### src/rtl/burst_guard_pkg.sv
// Shared definitions for the pulser output guard: state encoding, timer width, pulse counter width.
// Latency: n/a (definitions only).
// Backpressure: n/a (definitions only).
package burst_guard_pkg;

    localparam int CNT_W_DEF = 16;
    localparam int PCNT_W    = 8;

    localparam logic [2:0] ST_IDLE_ENC  = 3'd0;
    localparam logic [2:0] ST_DRV_P_ENC = 3'd1;
    localparam logic [2:0] ST_DRV_N_ENC = 3'd2;
    localparam logic [2:0] ST_DEAD_ENC  = 3'd3;
    localparam logic [2:0] ST_COOL_ENC  = 3'd4;
    localparam logic [2:0] ST_FAULT_ENC = 3'd5;
    localparam logic [2:0] ST_DAMP_ENC  = 3'd6;

    typedef enum logic [2:0] {
        ST_IDLE  = ST_IDLE_ENC,
        ST_DRV_P = ST_DRV_P_ENC,
        ST_DRV_N = ST_DRV_N_ENC,
        ST_DEAD  = ST_DEAD_ENC,
        ST_COOL  = ST_COOL_ENC,
        ST_FAULT = ST_FAULT_ENC,
        ST_DAMP  = ST_DAMP_ENC
    } state_t;

    // Saturating increment for the per-window pulse counter.
    function automatic logic [PCNT_W-1:0] sat_inc(input logic [PCNT_W-1:0] v);
        return (v == '1) ? v : v + PCNT_W'(1);
    endfunction

endpackage

### src/rtl/guard_timer.sv
// Loadable down-counter used for dead time, cool-down and damping intervals.
// Latency: load takes effect on the next edge; done is combinational from the count.
// Backpressure: none; counts freely and parks at zero.
module guard_timer #(
    parameter int CNT_W = 16
) (
    input  logic             core_clk,
    input  logic             arst_n,
    input  logic             load,
    input  logic [CNT_W-1:0] value,
    output logic             done
);

    logic [CNT_W-1:0] cnt;

    // Load a new interval or count down towards zero and hold there.
    always_ff @(posedge core_clk or negedge arst_n) begin
        if (!arst_n) begin
            cnt <= '0;
        end else if (load) begin
            cnt <= value;
        end else if (cnt != '0) begin
            cnt <= cnt - CNT_W'(1);
        end
    end

    assign done = (cnt == '0);

endmodule

### src/rtl/burst_output_guard.sv
// Pulser protection: exclusive P/N drive, dead time, on-time cap, pulse cap with cool-down, sticky fault (damping via BURST_GUARD_DAMP_EN).
// Latency: 1 cycle request-to-drive; all outputs registered.
// Backpressure: none; requests outside IDLE/DRV are ignored, conflicting requests latch a fault.
module burst_output_guard
    import burst_guard_pkg::*;
#(
    parameter int DEAD_CYC   = 4,
    parameter int MAX_ON_CYC = 64,
    parameter int MAX_PULSES = 32,
    parameter int COOL_CYC   = 1024,
    parameter int CNT_W      = CNT_W_DEF
`ifdef BURST_GUARD_DAMP_EN
    ,
    parameter int DAMP_CYC   = 8
`endif
) (
    input  logic              mainclk,
    input  logic              reset,
    input  logic              gate,
    input  logic              reqPos,
    input  logic              reqNeg,
    input  logic              clearFault,
    output logic              Burst_P,
    output logic              Burst_N,
    output logic              busy,
    output logic              fault,
    output logic [PCNT_W-1:0] pulseCnt
`ifdef BURST_GUARD_DAMP_EN
    ,
    output logic              damp
`endif
);

    state_t           state;
    logic [CNT_W-1:0] on_cnt;
    logic             tmr_load;
    logic [CNT_W-1:0] tmr_val;
    logic             tmr_done;
    logic             own_req;
    logic             opp_req;
    logic             cool_due;
`ifdef BURST_GUARD_DAMP_EN
    logic             damp_pend;
`endif

    assign own_req  = (state == ST_DRV_N) ? reqNeg : reqPos;
    assign opp_req  = (state == ST_DRV_N) ? reqPos : reqNeg;
    assign cool_due = (32'(pulseCnt) >= MAX_PULSES);

    // Arm the shared timer: dead time is reloaded every drive cycle, the follow-on interval when dead time expires.
    always_comb begin
        tmr_load = 1'b0;
        tmr_val  = '0;
        case (state)
            ST_DRV_P, ST_DRV_N: begin
                tmr_load = 1'b1;
                tmr_val  = CNT_W'(DEAD_CYC - 1);
            end
            ST_DEAD: begin
                if (tmr_done) begin
                    tmr_load = 1'b1;
`ifdef BURST_GUARD_DAMP_EN
                    tmr_val  = cool_due ? CNT_W'(COOL_CYC - 1) : CNT_W'(DAMP_CYC - 1);
`else
                    tmr_val  = CNT_W'(COOL_CYC - 1);
`endif
                end
            end
            default: ;
        endcase
    end

    guard_timer #(.CNT_W(CNT_W)) u_timer (
        .core_clk (mainclk),
        .arst_n   (reset),
        .load     (tmr_load),
        .value    (tmr_val),
        .done     (tmr_done)
    );

    // Main FSM; outputs are registered alongside the state so they change on the same edge.
    always_ff @(posedge mainclk or negedge reset) begin
        if (!reset) begin
            state    <= ST_IDLE;
            Burst_P  <= 1'b0;
            Burst_N  <= 1'b0;
            busy     <= 1'b0;
            fault    <= 1'b0;
            pulseCnt <= '0;
            on_cnt   <= '0;
`ifdef BURST_GUARD_DAMP_EN
            damp      <= 1'b0;
            damp_pend <= 1'b0;
`endif
        end else begin
            case (state)
                ST_IDLE: begin
                    if (!gate) pulseCnt <= '0;
                    if (gate && reqPos && reqNeg) begin
                        state <= ST_FAULT;
                        fault <= 1'b1;
                        busy  <= 1'b1;
                    end else if (gate && reqPos) begin
                        state   <= ST_DRV_P;
                        Burst_P <= 1'b1;
                        busy    <= 1'b1;
                        on_cnt  <= CNT_W'(1);
                    end else if (gate && reqNeg) begin
                        state   <= ST_DRV_N;
                        Burst_N <= 1'b1;
                        busy    <= 1'b1;
                        on_cnt  <= CNT_W'(1);
                    end
                end
                ST_DRV_P, ST_DRV_N: begin
                    // A normal pulse end wins over an opposite request arriving on the same edge,
                    // so back-to-back alternation passes through dead time instead of faulting.
                    if (!own_req || !gate) begin
                        state    <= ST_DEAD;
                        Burst_P  <= 1'b0;
                        Burst_N  <= 1'b0;
                        pulseCnt <= sat_inc(pulseCnt);
`ifdef BURST_GUARD_DAMP_EN
                        damp_pend <= !gate;
`endif
                    end else if (opp_req || on_cnt == CNT_W'(MAX_ON_CYC)) begin
                        state   <= ST_FAULT;
                        Burst_P <= 1'b0;
                        Burst_N <= 1'b0;
                        fault   <= 1'b1;
                    end else begin
                        on_cnt <= on_cnt + CNT_W'(1);
                    end
                end
                ST_DEAD: begin
`ifdef BURST_GUARD_DAMP_EN
                    if (!gate) damp_pend <= 1'b1;
`endif
                    if (tmr_done) begin
`ifdef BURST_GUARD_DAMP_EN
                        damp_pend <= 1'b0;
                        if (cool_due) begin
                            state <= ST_COOL;
                        end else if (damp_pend || !gate) begin
                            state <= ST_DAMP;
                            damp  <= 1'b1;
                        end else begin
                            state <= ST_IDLE;
                            busy  <= 1'b0;
                        end
`else
                        if (cool_due) begin
                            state <= ST_COOL;
                        end else begin
                            state <= ST_IDLE;
                            busy  <= 1'b0;
                        end
`endif
                    end
                end
                ST_COOL: begin
                    if (tmr_done) begin
                        state    <= ST_IDLE;
                        busy     <= 1'b0;
                        pulseCnt <= '0;
                    end
                end
`ifdef BURST_GUARD_DAMP_EN
                ST_DAMP: begin
                    if (tmr_done) begin
                        state <= ST_IDLE;
                        busy  <= 1'b0;
                        damp  <= 1'b0;
                    end
                end
`endif
                ST_FAULT: begin
                    if (clearFault && !gate) begin
                        state    <= ST_IDLE;
                        busy     <= 1'b0;
                        fault    <= 1'b0;
                        pulseCnt <= '0;
                    end
                end
                default: begin
                    state   <= ST_IDLE;
                    Burst_P <= 1'b0;
                    Burst_N <= 1'b0;
                    busy    <= 1'b0;
                end
            endcase
        end
    end

endmodule

### config.mk
export PLATFORM = ihp-sg13g2
export DESIGN_NAME = burst_output_guard
export DESIGN_NICKNAME = d
export VERILOG_FILES = /design/src/rtl/burst_guard_pkg.sv /design/src/rtl/guard_timer.sv /design/src/rtl/burst_output_guard.sv
export SDC_FILE = /design/constraint.sdc
export NUM_CORES = 1
export LEC_CHECK = 0
export ABC_AREA = 1
export BUFFER_PORTS_ARGS = -buffer_cell sg13g2_buf_1
export CORE_MARGIN = 30
export CORE_UTILIZATION = 54
export DETAILED_ROUTE_END_ITERATION = 10
export GPL_TIMING_DRIVEN = 0
export PLACE_DENSITY_LB_ADDON = 0.1
export SLEW_MARGIN = 5
export SYNTH_ARGS = -nofsm -noshare
export SYNTH_HDL_FRONTEND = slang
export SYNTH_SLANG_ARGS = --single-unit
export TNS_END_PERCENT = 10
### constraint.sdc
create_clock -name mainclk -period 1.5 [get_ports mainclk]
set_input_delay 0.225 -clock mainclk [delete_from_list [all_inputs] [get_ports mainclk]]
set_output_delay 0.225 -clock mainclk [all_outputs]
set_load 0.01 [all_outputs]
==> results of run 1 <==
-- final timing paths --
| kind | start | to | slack, ps | cells past startpoint |
|---|---|---|---|---|
| worst max-delay path | on_cnt[1] | on_cnt[14] | -150 | 14 |
| worst min-delay path | u_timer.cnt[15] | u_timer.cnt[15] | 290 | 1 |
| worst max register to register | on_cnt[1] | on_cnt[14] | -150 | 14 |
| worst min register to register | u_timer.cnt[15] | u_timer.cnt[15] | 290 | 1 |
| max in group asynchronous | reset | fault | 780 | 3 |
| min in group asynchronous | reset | on_cnt[3] | 380 | 2 |
-- layout make-up --
cell class                 instances  area (sq um)  area share [%]
timing repair buffer              66           550            10.1
inverter                          45           265            4.87
sequential                        47          2310            42.4
multi-input combinational        218          2060            37.9
clock inverter                     1          5.44           0.100
buffer                             6          76.2            1.40
clock buffer                      15           174            3.20
-- metrics by stage --
stage,area (sq um),TNS (ps),utilization (%),setup slack [ps],hold WS [ps]
finish,5440,-1900,65.4,-152,293
global route,5440,-7500,65.4,-294,303
detailed placement,4820,-18410,57.9,-745,279
global placement,4710,-21260,56.6,-528,274
floorplan,4590,-2520,-,-179,264
CTS,5330,-4810,64.1,-184,295
-- cells in the final DEF, fill, tap and decap left out --
cell	count
nor4_1	3
inv_4	2
o21ai_1	18
nor2_1	36
and3_1	2
a221oi_1	9
nand3b_1	3
or2_1	2
mux2_1	2
nand2_1	39
nor3_1	18
nand3_1	14
buf_8	3
nor2b_1	4
xnor2_1	1
buf_4	10
buf_16	1
inv_1	39
nand2b_2	1
buf_1	68
inv_2	5
nand2_2	8
a21o_1	2
dfrbpq_1	44
nand2b_1	7
nor3_2	3
nor2b_2	3
xor2_1	2
a21oi_2	4
dfrbpq_2	3
nor2_2	8
a22oi_1	1
buf_2	5
nand4_1	7
a21oi_1	21
-- repair_timing --
action                                  4_1_cts  5_1_grt
setup buffers                                29        9
resized for setup                            30       16
endpoints found under the setup margin       44       45
pin swaps                                    13       15
-- routing by layer --
| metal | vias to the layer above | routed length, microns | GRT usage (%) |
|---|---|---|---|
| Metal3 | 48 | 3680 | 7.87 |
| Metal4 | 0 | 221 | 0 |
| Metal2 | 1012 | 4430 | 12.5 |
| Metal5 | - | 0 | 0 |
| Metal1 | 1249 | - | - |
-- worst max-delay path: cells and delay by family (launching register included) --
| kind | cells | cell delay (ps) |
|---|---|---|
| and+or+nand+nor | 10 | 1040 |
| AOI/OAI and AO/OA | 2 | 160 |
| DFF | 1 | 200 |
| buffers and inverters | 2 | 150 |
-- registers in the layout (all words and copies together) (netlist names) --
register,flops
fault,1
pulseCnt,8
Burst_P,1
u_timer.cnt,16
Burst_N,1
busy,1
state,3
on_cnt,16
-- cells by family (layout without fill, tap and decap cells) --
kind of cell / Yosys count / after routing / synth area share, %
simple gates: 158 / 158 / 29.2
compound gates: 55 / 55 / 12.1
buf+inv: 51 / 133 / 6.65
flops: 47 / 47 / 50.2
xor+xnor: 3 / 3 / 0.950
mux: 2 / 2 / 0.791
-- where the power goes --
group | internal [mW] | total [mW] | switching [mW]
Clock | 0.268 | 0.552 | 0.284
Combinational | 0.845 | 1.97 | 1.13
Sequential | 2.19 | 2.35 | 0.158
==> results.md, run 1 <==
* Post-route setup slack at -152 ps
* Post-Syn Instances at 316
* Crit path DAT at 1750 ps
* Pwr Total at 4.87 mW
* Initial DRT Pass Iterations at 4
* Leading area contributor after synthesis: dfrbpq_1
* Syn avg cell area at 14.5 sq um
* Gr ovfl total at 0
* Violated checks: setup timing
* CTS tree: done
* Pleak at 203 nW
* Worst Skew at 4.81 ps
* Placed cells at 348
* RSZ-0062 raised after global routing: yes
* Post-Syn Area at 4580 sq um
* Synth Flop Type: dfrbpq_1
* Drt via density at 5.80
* Fill count at 444
* Syn_nets at 322
* Share of cells above drive strength 1 at 14.1%
* Post-synthesis cell type count at 27
* # rows at 24
* Sequence of cells on the critical path: nand2_1, inv_1, nand3_1, nor2b_1, nand2_1, nor2_2, nand4_1, nor2_1, nand3_1, nand2b_2, buf_1, a21oi_1, nand3_1, o21ai_1
* Antenna violation net count after detailed routing at 0
* Cts bufs inserted at 9
* IR drop worst, VDD at 8.61 mV
* Crit Path Class: reg -> reg
* Die width at 152 microns
* Slew Limit Fails at 0
* Ys Warns at 1
* Critical Path Fanout Max at 3
* Tapcells at 0
* Die area at 23100 sq um
* Req. time, crit path at 1600 ps
* Hpwl dp at 5780 microns
* Max-fanout violation count at 0
* Final Hold Fails at 0
* Outcome: finished, violations left
* Max-Cap Viols at 0
* Period minus WS final at 1650 ps
* Core area at 8320 sq um
* Critical Path Source Type: register
* Crit path top cell by count: nand3_1
* Io pins at 18
* Max clock buf depth at 2
* Post-layout net count at 399
* GRT Total Usage at 4.97%
* Fmax at 605 MHz
* Hold_buf cts at 0
* Worst skew pair latency at 230 ps
* Global-route wire length before repair at 13600 microns
* Die Y at 152 microns
* Largest net degree at the start of global routing at 9
* DRT iter0 DRCs at 143
* PD cells at 896 nW/um^2
* Commonest cells in the netlist: 47 x dfrbpq_1, 45 x inv_1, 43 x nand2_1, 43 x nor2_1, 25 x a21oi_1
* Slowest cell on crit path: dfrbpq_1
* Dominant cells by area after synthesis: dfrbpq_1 50%, nand2_1 6.8%, nor2_1 6.8%
* Final setup violating endpoints at 22
* Total number of H-tree levels at 3
* Sink Count at 47
* FF+latch count, synth at 47
* WL final at 8330 microns
* Tcrit/Tclk final at 110%
* Initial core utilization at 55.1%
* CP Capture Type: register
* Most numerous cell in the Yosys netlist: dfrbpq_1
* Routed vias at 2309
* Root buf cell: buf_4
* Layout area overhead at 18.6%
* Final weighted congestion in routability-driven placement at 0.500
* Vias in the first global route at 2346
* ANT cells at 0
* Synth top area share at 50.2%
* Worst-margin pin slew at 228 ps
* Drt drc at 0
* Slew HR at 90.9%
* Seq/Total Area, Yosys at 50.2%
* Layout Cells excl Fill at 398
* Critical path's largest stage delay at 200 ps
* Worst hold path class: reg -> reg
* Initial antenna violation count at 0
* Port bufs at 17
* WL/cell at 20.9 microns
* Clk slew on worst S/H paths at 50 ps
No activity file was read; power rests on OpenSTA's default activity.
==> run 2: changes to the inputs <==
CORE_UTILIZATION = 55   (was 54)
CTS_BUF_LIST = sg13g2_buf_4   (was unset)
==> results.md, run 2 (synthesis results as in run 1) <==
* Outcome: finished, violations left (unchanged)
* Violated checks: setup timing (unchanged)
* Layout area overhead at 22.5% (was 18.6%)
* Drt via density at 5.84 (was 5.80)
* Max clock buf depth at 2 (unchanged)
* RSZ-0062 raised after global routing: yes (unchanged)
* Worst R2R End: u_timer.cnt[4] (was on_cnt[14])
* Hold path cells at 2 (was 1)
* WL final at 8820 microns (was 8330 microns)
* Final Util at 68.2% (was 65.4%)
* Metal2 WL at 4830 microns (was 4430 microns)
* Tapcells at 0 (unchanged)
* Max-fanout violation count at 0 (unchanged)
* Req. time, crit path at 1600 ps (about the same)
* Gr ovfl total at 0 (unchanged)
* Sink Count at 47 (unchanged)
* Final Hold Fails at 0 (unchanged)
* Largest net degree at the start of global routing at 9 (unchanged)
* DRT iter0 DRCs at 144 (was 143)
* Fmax at 597 MHz (was 605 MHz)
* Share of cells above drive strength 1 at 18.2% (was 14.1%)
* Most frequent cells in the layout: 60 x buf_1, 46 x inv_1, 42 x dfrbpq_1 (was 68 x buf_1, 44 x dfrbpq_1, 39 x inv_1, 39 x nand2_1, 36 x nor2_1)
* Metal4 wire len at 311 microns (was 221 microns)
* Routed length on Metal3 at 3680 microns (about the same)
* Hold EP: busy (was u_timer.cnt[15])
* Vias in the first global route at 2384 (was 2346)
* Port bufs at 17 (unchanged)
* Initial core utilization at 55.7% (was 55.1%)
* Pwr Total at 5.00 mW (was 4.87 mW)
* Global-route wire length before repair at 13900 microns (was 13600 microns)
* PD cells at 890 nW/um^2 (was 896 nW/um^2)
* Largest registers: on_cnt: 16 flops, u_timer.cnt: 16 flops, pulseCnt: 8 flops (unchanged)
* Core area at 8230 sq um (was 8320 sq um)
* Pleak at 192 nW (was 203 nW)
* Cts bufs inserted at 9 (unchanged)
* ANT cells at 0 (unchanged)
* Crit path DAT at 1780 ps (was 1750 ps)
* Design area at 5620 sq um (was 5440 sq um)
* Initial antenna violation count at 0 (unchanged)
* Initial DRT Pass Iterations at 4 (unchanged)
* Reg2reg setup slack at -170 ps (was -150 ps)
* FF-to-FF Start: u_timer.cnt[1] (was on_cnt[1])
* R2R depth at 20 (was 14)
* Post-route setup slack at -174 ps (was -152 ps)
* Post-layout net count at 408 (was 399)
* Commonest non-fill, non-tap cell in the layout: buf_1 (unchanged)
* Slew HR at 90.3% (was 90.9%)
* # rows at 24 (unchanged)
* Total number of H-tree levels at 3 (unchanged)
* Die area at 22900 sq um (was 23100 sq um)
* CP Capture Type: register (unchanged)
* Worst skew pair latency at 240 ps (was 230 ps)
* WL/cell at 21.7 microns (was 20.9 microns)
* Root buf cell: buf_4 (unchanged)
* Drt drc at 0 (unchanged)
* Period minus WS final at 1670 ps (was 1650 ps)
* GRT Total Usage at 5.11% (was 4.97%)
* HP Start: busy (was u_timer.cnt[15])
* Final setup violating endpoints at 27 (was 22)
* Io pins at 18 (unchanged)
* Routed vias at 2377 (was 2309)
* Worst-margin pin slew at 242 ps (was 228 ps)
* IR drop worst, VDD at 10.7 mV (was 8.61 mV)
* Max-Cap Viols at 0 (unchanged)
* Antenna violation net count after detailed routing at 0 (unchanged)
* Worst hold path class: reg -> reg (unchanged)
* Hpwl dp at 5970 microns (was 5780 microns)
* Tcrit/Tclk final at 112% (was 110%)
* Die Y at 151 microns (was 152 microns)
* Critical Path Source Type: register (unchanged)
* Die width at 151 microns (was 152 microns)
* DP Area at 4820 sq um (unchanged)
* Fill count at 422 (was 444)
* Slew Limit Fails at 0 (unchanged)
* CTS tree: done (unchanged)
* Crit Path Class: reg -> reg (unchanged)
* Critical Path Fanout Max at 3 (unchanged)
* Clk slew on worst S/H paths at 50 ps (about the same)
* Hold_buf cts at 0 (unchanged)
* Final weighted congestion in routability-driven placement at 0.485 (was 0.500)
* Worst Skew at 9.32 ps (was 4.81 ps)
[run 2: cell types whose count changed in the layout (fill, tap and decap cells not counted), moves of 2 or more]
cell      before  now
buf_1         68   60
buf_16         1    3
buf_2          5   14
dfrbpq_1      44   42
dfrbpq_2       3    5
inv_1         39   46
inv_2          5    3
nand2_1       39   35
nand2_2        8   12
nor3_1        18   16
nor3_2         3    5
[run 2: metrics by stage]
stage               TNS [ps]  hold WS [ps]  setup WS (ps)  cells
floorplan              -2520           264           -179    316
global route           -8000           307           -333    407
detailed placement    -18120           284           -727    348
CTS                    -4400           300           -193    409
global placement      -20950           274           -516    333
finish                 -3010           299           -174    407
[run 2: worst max path at each step]
| stage | from | depth (start not counted) | endpoint | slack (ps) |
|---|---|---|---|---|
| floorplan | u_timer.cnt[0] | 12 | pulseCnt[4] | -180 |
| global placement | u_timer.cnt[0] | 12 | pulseCnt[4] | -520 |
| detailed placement | u_timer.cnt[1] | 13 | pulseCnt[4] | -730 |
| CTS | u_timer.cnt[1] | 11 | u_timer.cnt[8] | -190 |
| global route | on_cnt[1] | 14 | on_cnt[15] | -330 |
| finish | u_timer.cnt[1] | 20 | u_timer.cnt[4] | -170 |
[run 2: final cells by class]
type                       instances  area [sq um]  share of cell area (%)
clock buffer                       9           131                    2.33
sequential                        47          2310                    41.2
inverter                          45           274                    4.88
buffer                             6          99.8                    1.78
multi-input combinational        218          2090                    37.2
clock inverter                     7          38.1                   0.679
timing repair buffer              75           675                    12.0
[run 2: per-layer routing]
| layer | vias to the layer above | part of all wire (%) | track usage, % |
|---|---|---|---|
| Metal1 | 1270 | - | - |
| Metal2 | 1047 | 55 | 13.2 |
| Metal3 | 60 | 42 | 7.74 |
| Metal4 | 0 | 3.5 | 0.0968 |
| Metal5 | - | 0 | 0 |
[run 2: report_power, final]
group | internal [mW] | total, mW | switching [mW]
combinational | 0.940 | 2.11 | 1.17
sequential | 2.19 | 2.35 | 0.158
clock | 0.235 | 0.535 | 0.299
total | 3.37 | 5.00 | 1.63
[run 2: timing repair]
action	in CTS	in global routing
setup buffers	46	2
cloned	0	0
gates resized for setup	30	40
endpoints found under the setup margin	44	44
pin swaps	14	17
[run 2: critical path, cell delays in order (launching register included)]
cell and delay (ps):
dfrbpq_2 190, nor2_2 70, buf_1 70, buf_1 60
buf_1 60, buf_1 60, buf_1 60, buf_1 60
buf_2 70, buf_2 60, buf_1 60, buf_1 70
buf_1 60, buf_1 60, buf_1 80, buf_1 70
buf_2 80, nand3_1 100, buf_1 100, nand2_2 30
a221oi_1 60
==> run 3: changes to the inputs <==
RECOVER_POWER = 100   (was unset)
==> results.md, run 3 (synthesis results as in run 1) <==
* Outcome: finished, violations left (unchanged)
* Violated checks: setup timing (unchanged)
* Critical Path Source Type: register (unchanged)
* Core area at 8230 sq um (unchanged)
* Hold_buf cts at 0 (unchanged)
* Clk slew on worst S/H paths at 50 ps (about the same)
* Vias in the first global route at 2384 (unchanged)
* Fill count at 423 (was 422)
* GRT Total Usage at 5.11% (unchanged)
* WL final at 8820 microns (about the same)
* Metal3 Resource Use GR at 7.74% (unchanged)
* Port bufs at 17 (unchanged)
* Final Hold Fails at 0 (unchanged)
* Worst hold path class: reg -> reg (unchanged)
* Commonest non-fill, non-tap cell in the layout: buf_1 (unchanged)
* Pwr Total at 4.99 mW (was 5.00 mW)
* Root buf cell: buf_4 (unchanged)
* Crit path DAT at 1780 ps (about the same)
* Final weighted congestion in routability-driven placement at 0.485 (unchanged)
* IR drop worst, VDD at 10.7 mV (about the same)
* Gr ovfl total at 0 (unchanged)
* Initial antenna violation count at 0 (unchanged)
* # rows at 24 (unchanged)
* Crit Path Class: reg -> reg (unchanged)
* Io pins at 18 (unchanged)
* Hold EP: busy (unchanged)
* Max-Cap Viols at 0 (unchanged)
* Tcrit/Tclk final at 112% (unchanged)
* PD cells at 890 nW/um^2 (about the same)
* Drt via density at 5.84 (unchanged)
* Final setup violating endpoints at 29 (was 27)
* Antenna violation net count after detailed routing at 0 (unchanged)
* Max-fanout violation count at 0 (unchanged)
* R2R depth at 20 (unchanged)
* Metal4 Use GR at 0.0968% (unchanged)
* Hpwl dp at 5970 microns (unchanged)
* Worst Skew at 9.32 ps (about the same)
* WL/cell at 21.7 microns (about the same)
* Buffers & Inverters on Critical Path at 16 (unchanged)
* FF-to-FF Start: u_timer.cnt[1] (unchanged)
* Die area at 22900 sq um (unchanged)
* Share of cells above drive strength 1 at 17.7% (was 18.2%)
* Worst R2R End: u_timer.cnt[4] (unchanged)
* Setup TNS Final at -3070 ps (was -3010 ps)
* Worst skew pair latency at 240 ps (about the same)
* Crit-path leading delay family: buffers and inverters (unchanged)
* Req. time, crit path at 1600 ps (about the same)
* Sequence of cells on the critical path: nor2_2, buf_1, buf_1, buf_1, buf_1, buf_1, buf_1, buf_2, buf_2, buf_1, buf_1, buf_1, buf_1, buf_1, buf_1, buf_2, nand3_1, buf_1, nand2_2, a221oi_1 (unchanged)
* DRT iter0 DRCs at 131 (was 144)
* Critical path's largest stage delay at 190 ps (about the same)
* Tapcells at 0 (unchanged)
* Fmax at 597 MHz (unchanged)
* Period minus WS final at 1670 ps (unchanged)
* Post-route setup slack at -174 ps (unchanged)
* Slowest cell on crit path: dfrbpq_2 (unchanged)
* Register area at 2310 sq um (about the same)
* Metal2 global-route usage at 13.2% (unchanged)
* ANT cells at 0 (unchanged)
* CP Capture Type: register (unchanged)
* Worst-margin pin slew at 242 ps (about the same)
* RSZ-0062 raised after global routing: yes (unchanged)
* Initial DRT Pass Iterations at 4 (unchanged)
* Slew HR at 90.3% (about the same)
* CTS tree: done (unchanged)
* Gr busiest metal: Metal2 (unchanged)
* Multi-input gate area at 2080 sq um (was 2090 sq um)
* Most frequent cells in the layout: 60 x buf_1, 46 x inv_1, 43 x dfrbpq_1 (was 60 x buf_1, 46 x inv_1, 42 x dfrbpq_1)
* Drt drc at 0 (unchanged)
* Cts bufs inserted at 9 (unchanged)
* Critical Path Fanout Max at 3 (unchanged)
* HP Start: busy (unchanged)
* Crit path top cell by count: buf_1 (unchanged)
* Routed vias at 2377 (unchanged)
* Largest net degree at the start of global routing at 9 (unchanged)
* Hold path cells at 2 (unchanged)
* Largest registers: on_cnt: 16 flops, u_timer.cnt: 16 flops, pulseCnt: 8 flops (unchanged)
* Pleak at 192 nW (about the same)
* Global-route wire length before repair at 13900 microns (unchanged)
* Die Y at 151 microns (unchanged)
* Sink Count at 47 (unchanged)
* Post-layout net count at 408 (unchanged)
* Slew Limit Fails at 0 (unchanged)
* Max clock buf depth at 2 (unchanged)
* Die width at 151 microns (unchanged)
* Layout area overhead at 22.4% (was 22.5%)
* Initial core utilization at 55.7% (unchanged)
* Reg2reg setup slack at -170 ps (about the same)
* Total number of H-tree levels at 3 (unchanged)
-- run 3: cell types whose count changed in the layout (fill, tap and decap cells not counted) --
cell,previous run,this run
or2_2,1,0
dfrbpq_1,42,43
dfrbpq_2,5,4
or2_1,1,2
-- run 3: worst max path at each step --
stage,startpoint,end,depth (start not counted)
6_report,u_timer.cnt[1],u_timer.cnt[4],20
3_5_place_dp,u_timer.cnt[1],pulseCnt[4],13
3_3_place_gp,u_timer.cnt[0],pulseCnt[4],12
2_1_floorplan,u_timer.cnt[0],pulseCnt[4],12
5_1_grt,on_cnt[1],on_cnt[15],14
4_1_cts,u_timer.cnt[1],u_timer.cnt[8],11
-- run 3: report_power, final --
group	switching, mW	internal, mW
logic	1.17	0.938
registers	0.159	2.19
clock network	0.298	0.235
total	1.63	3.36
-- run 3: stage by stage --
step / hold slack [ps] / cells / instance area (sq um) / setup WS, ps / util [%]
floorplan: 264 / 316 / 4590 / -179 / -
global placement: 274 / 333 / 4710 / -516 / 57.2
detailed placement: 284 / 348 / 4820 / -727 / 58.6
CTS: 300 / 409 / 5430 / -193 / 66.0
global route: 307 / 407 / 5610 / -333 / 68.2
finish: 299 / 407 / 5610 / -174 / 68.2
-- run 3: repair_timing --
action,CTS,global route
pin swaps,14,17
resized for setup,30,40
hold endpoints to repair,0,0
endpoints found under the setup margin,44,44
setup buffers,46,2
-- run 3: worst min-delay path, cell delays in order (launching register included) --
cell,delay [ps]
dfrbpq_1,180
nand2_1,40
nand2_1,50
-- run 3: cell type report --
type                    instances  share of cell area, %
multi-input cells             218                   37.1
clock buffers                   9                   2.33
repair buffers                 75                   12.0
inverters                      45                   4.88
flip-flops and latches         47                   41.2
plain buffers                   6                   1.78
clock inverters                 7                  0.679
-- run 3: metal layers --
metal,routed length (microns),share of wire [%]
Metal2,4830,55
Metal3,3690,42
Metal4,302,3.4
Metal5,0,0
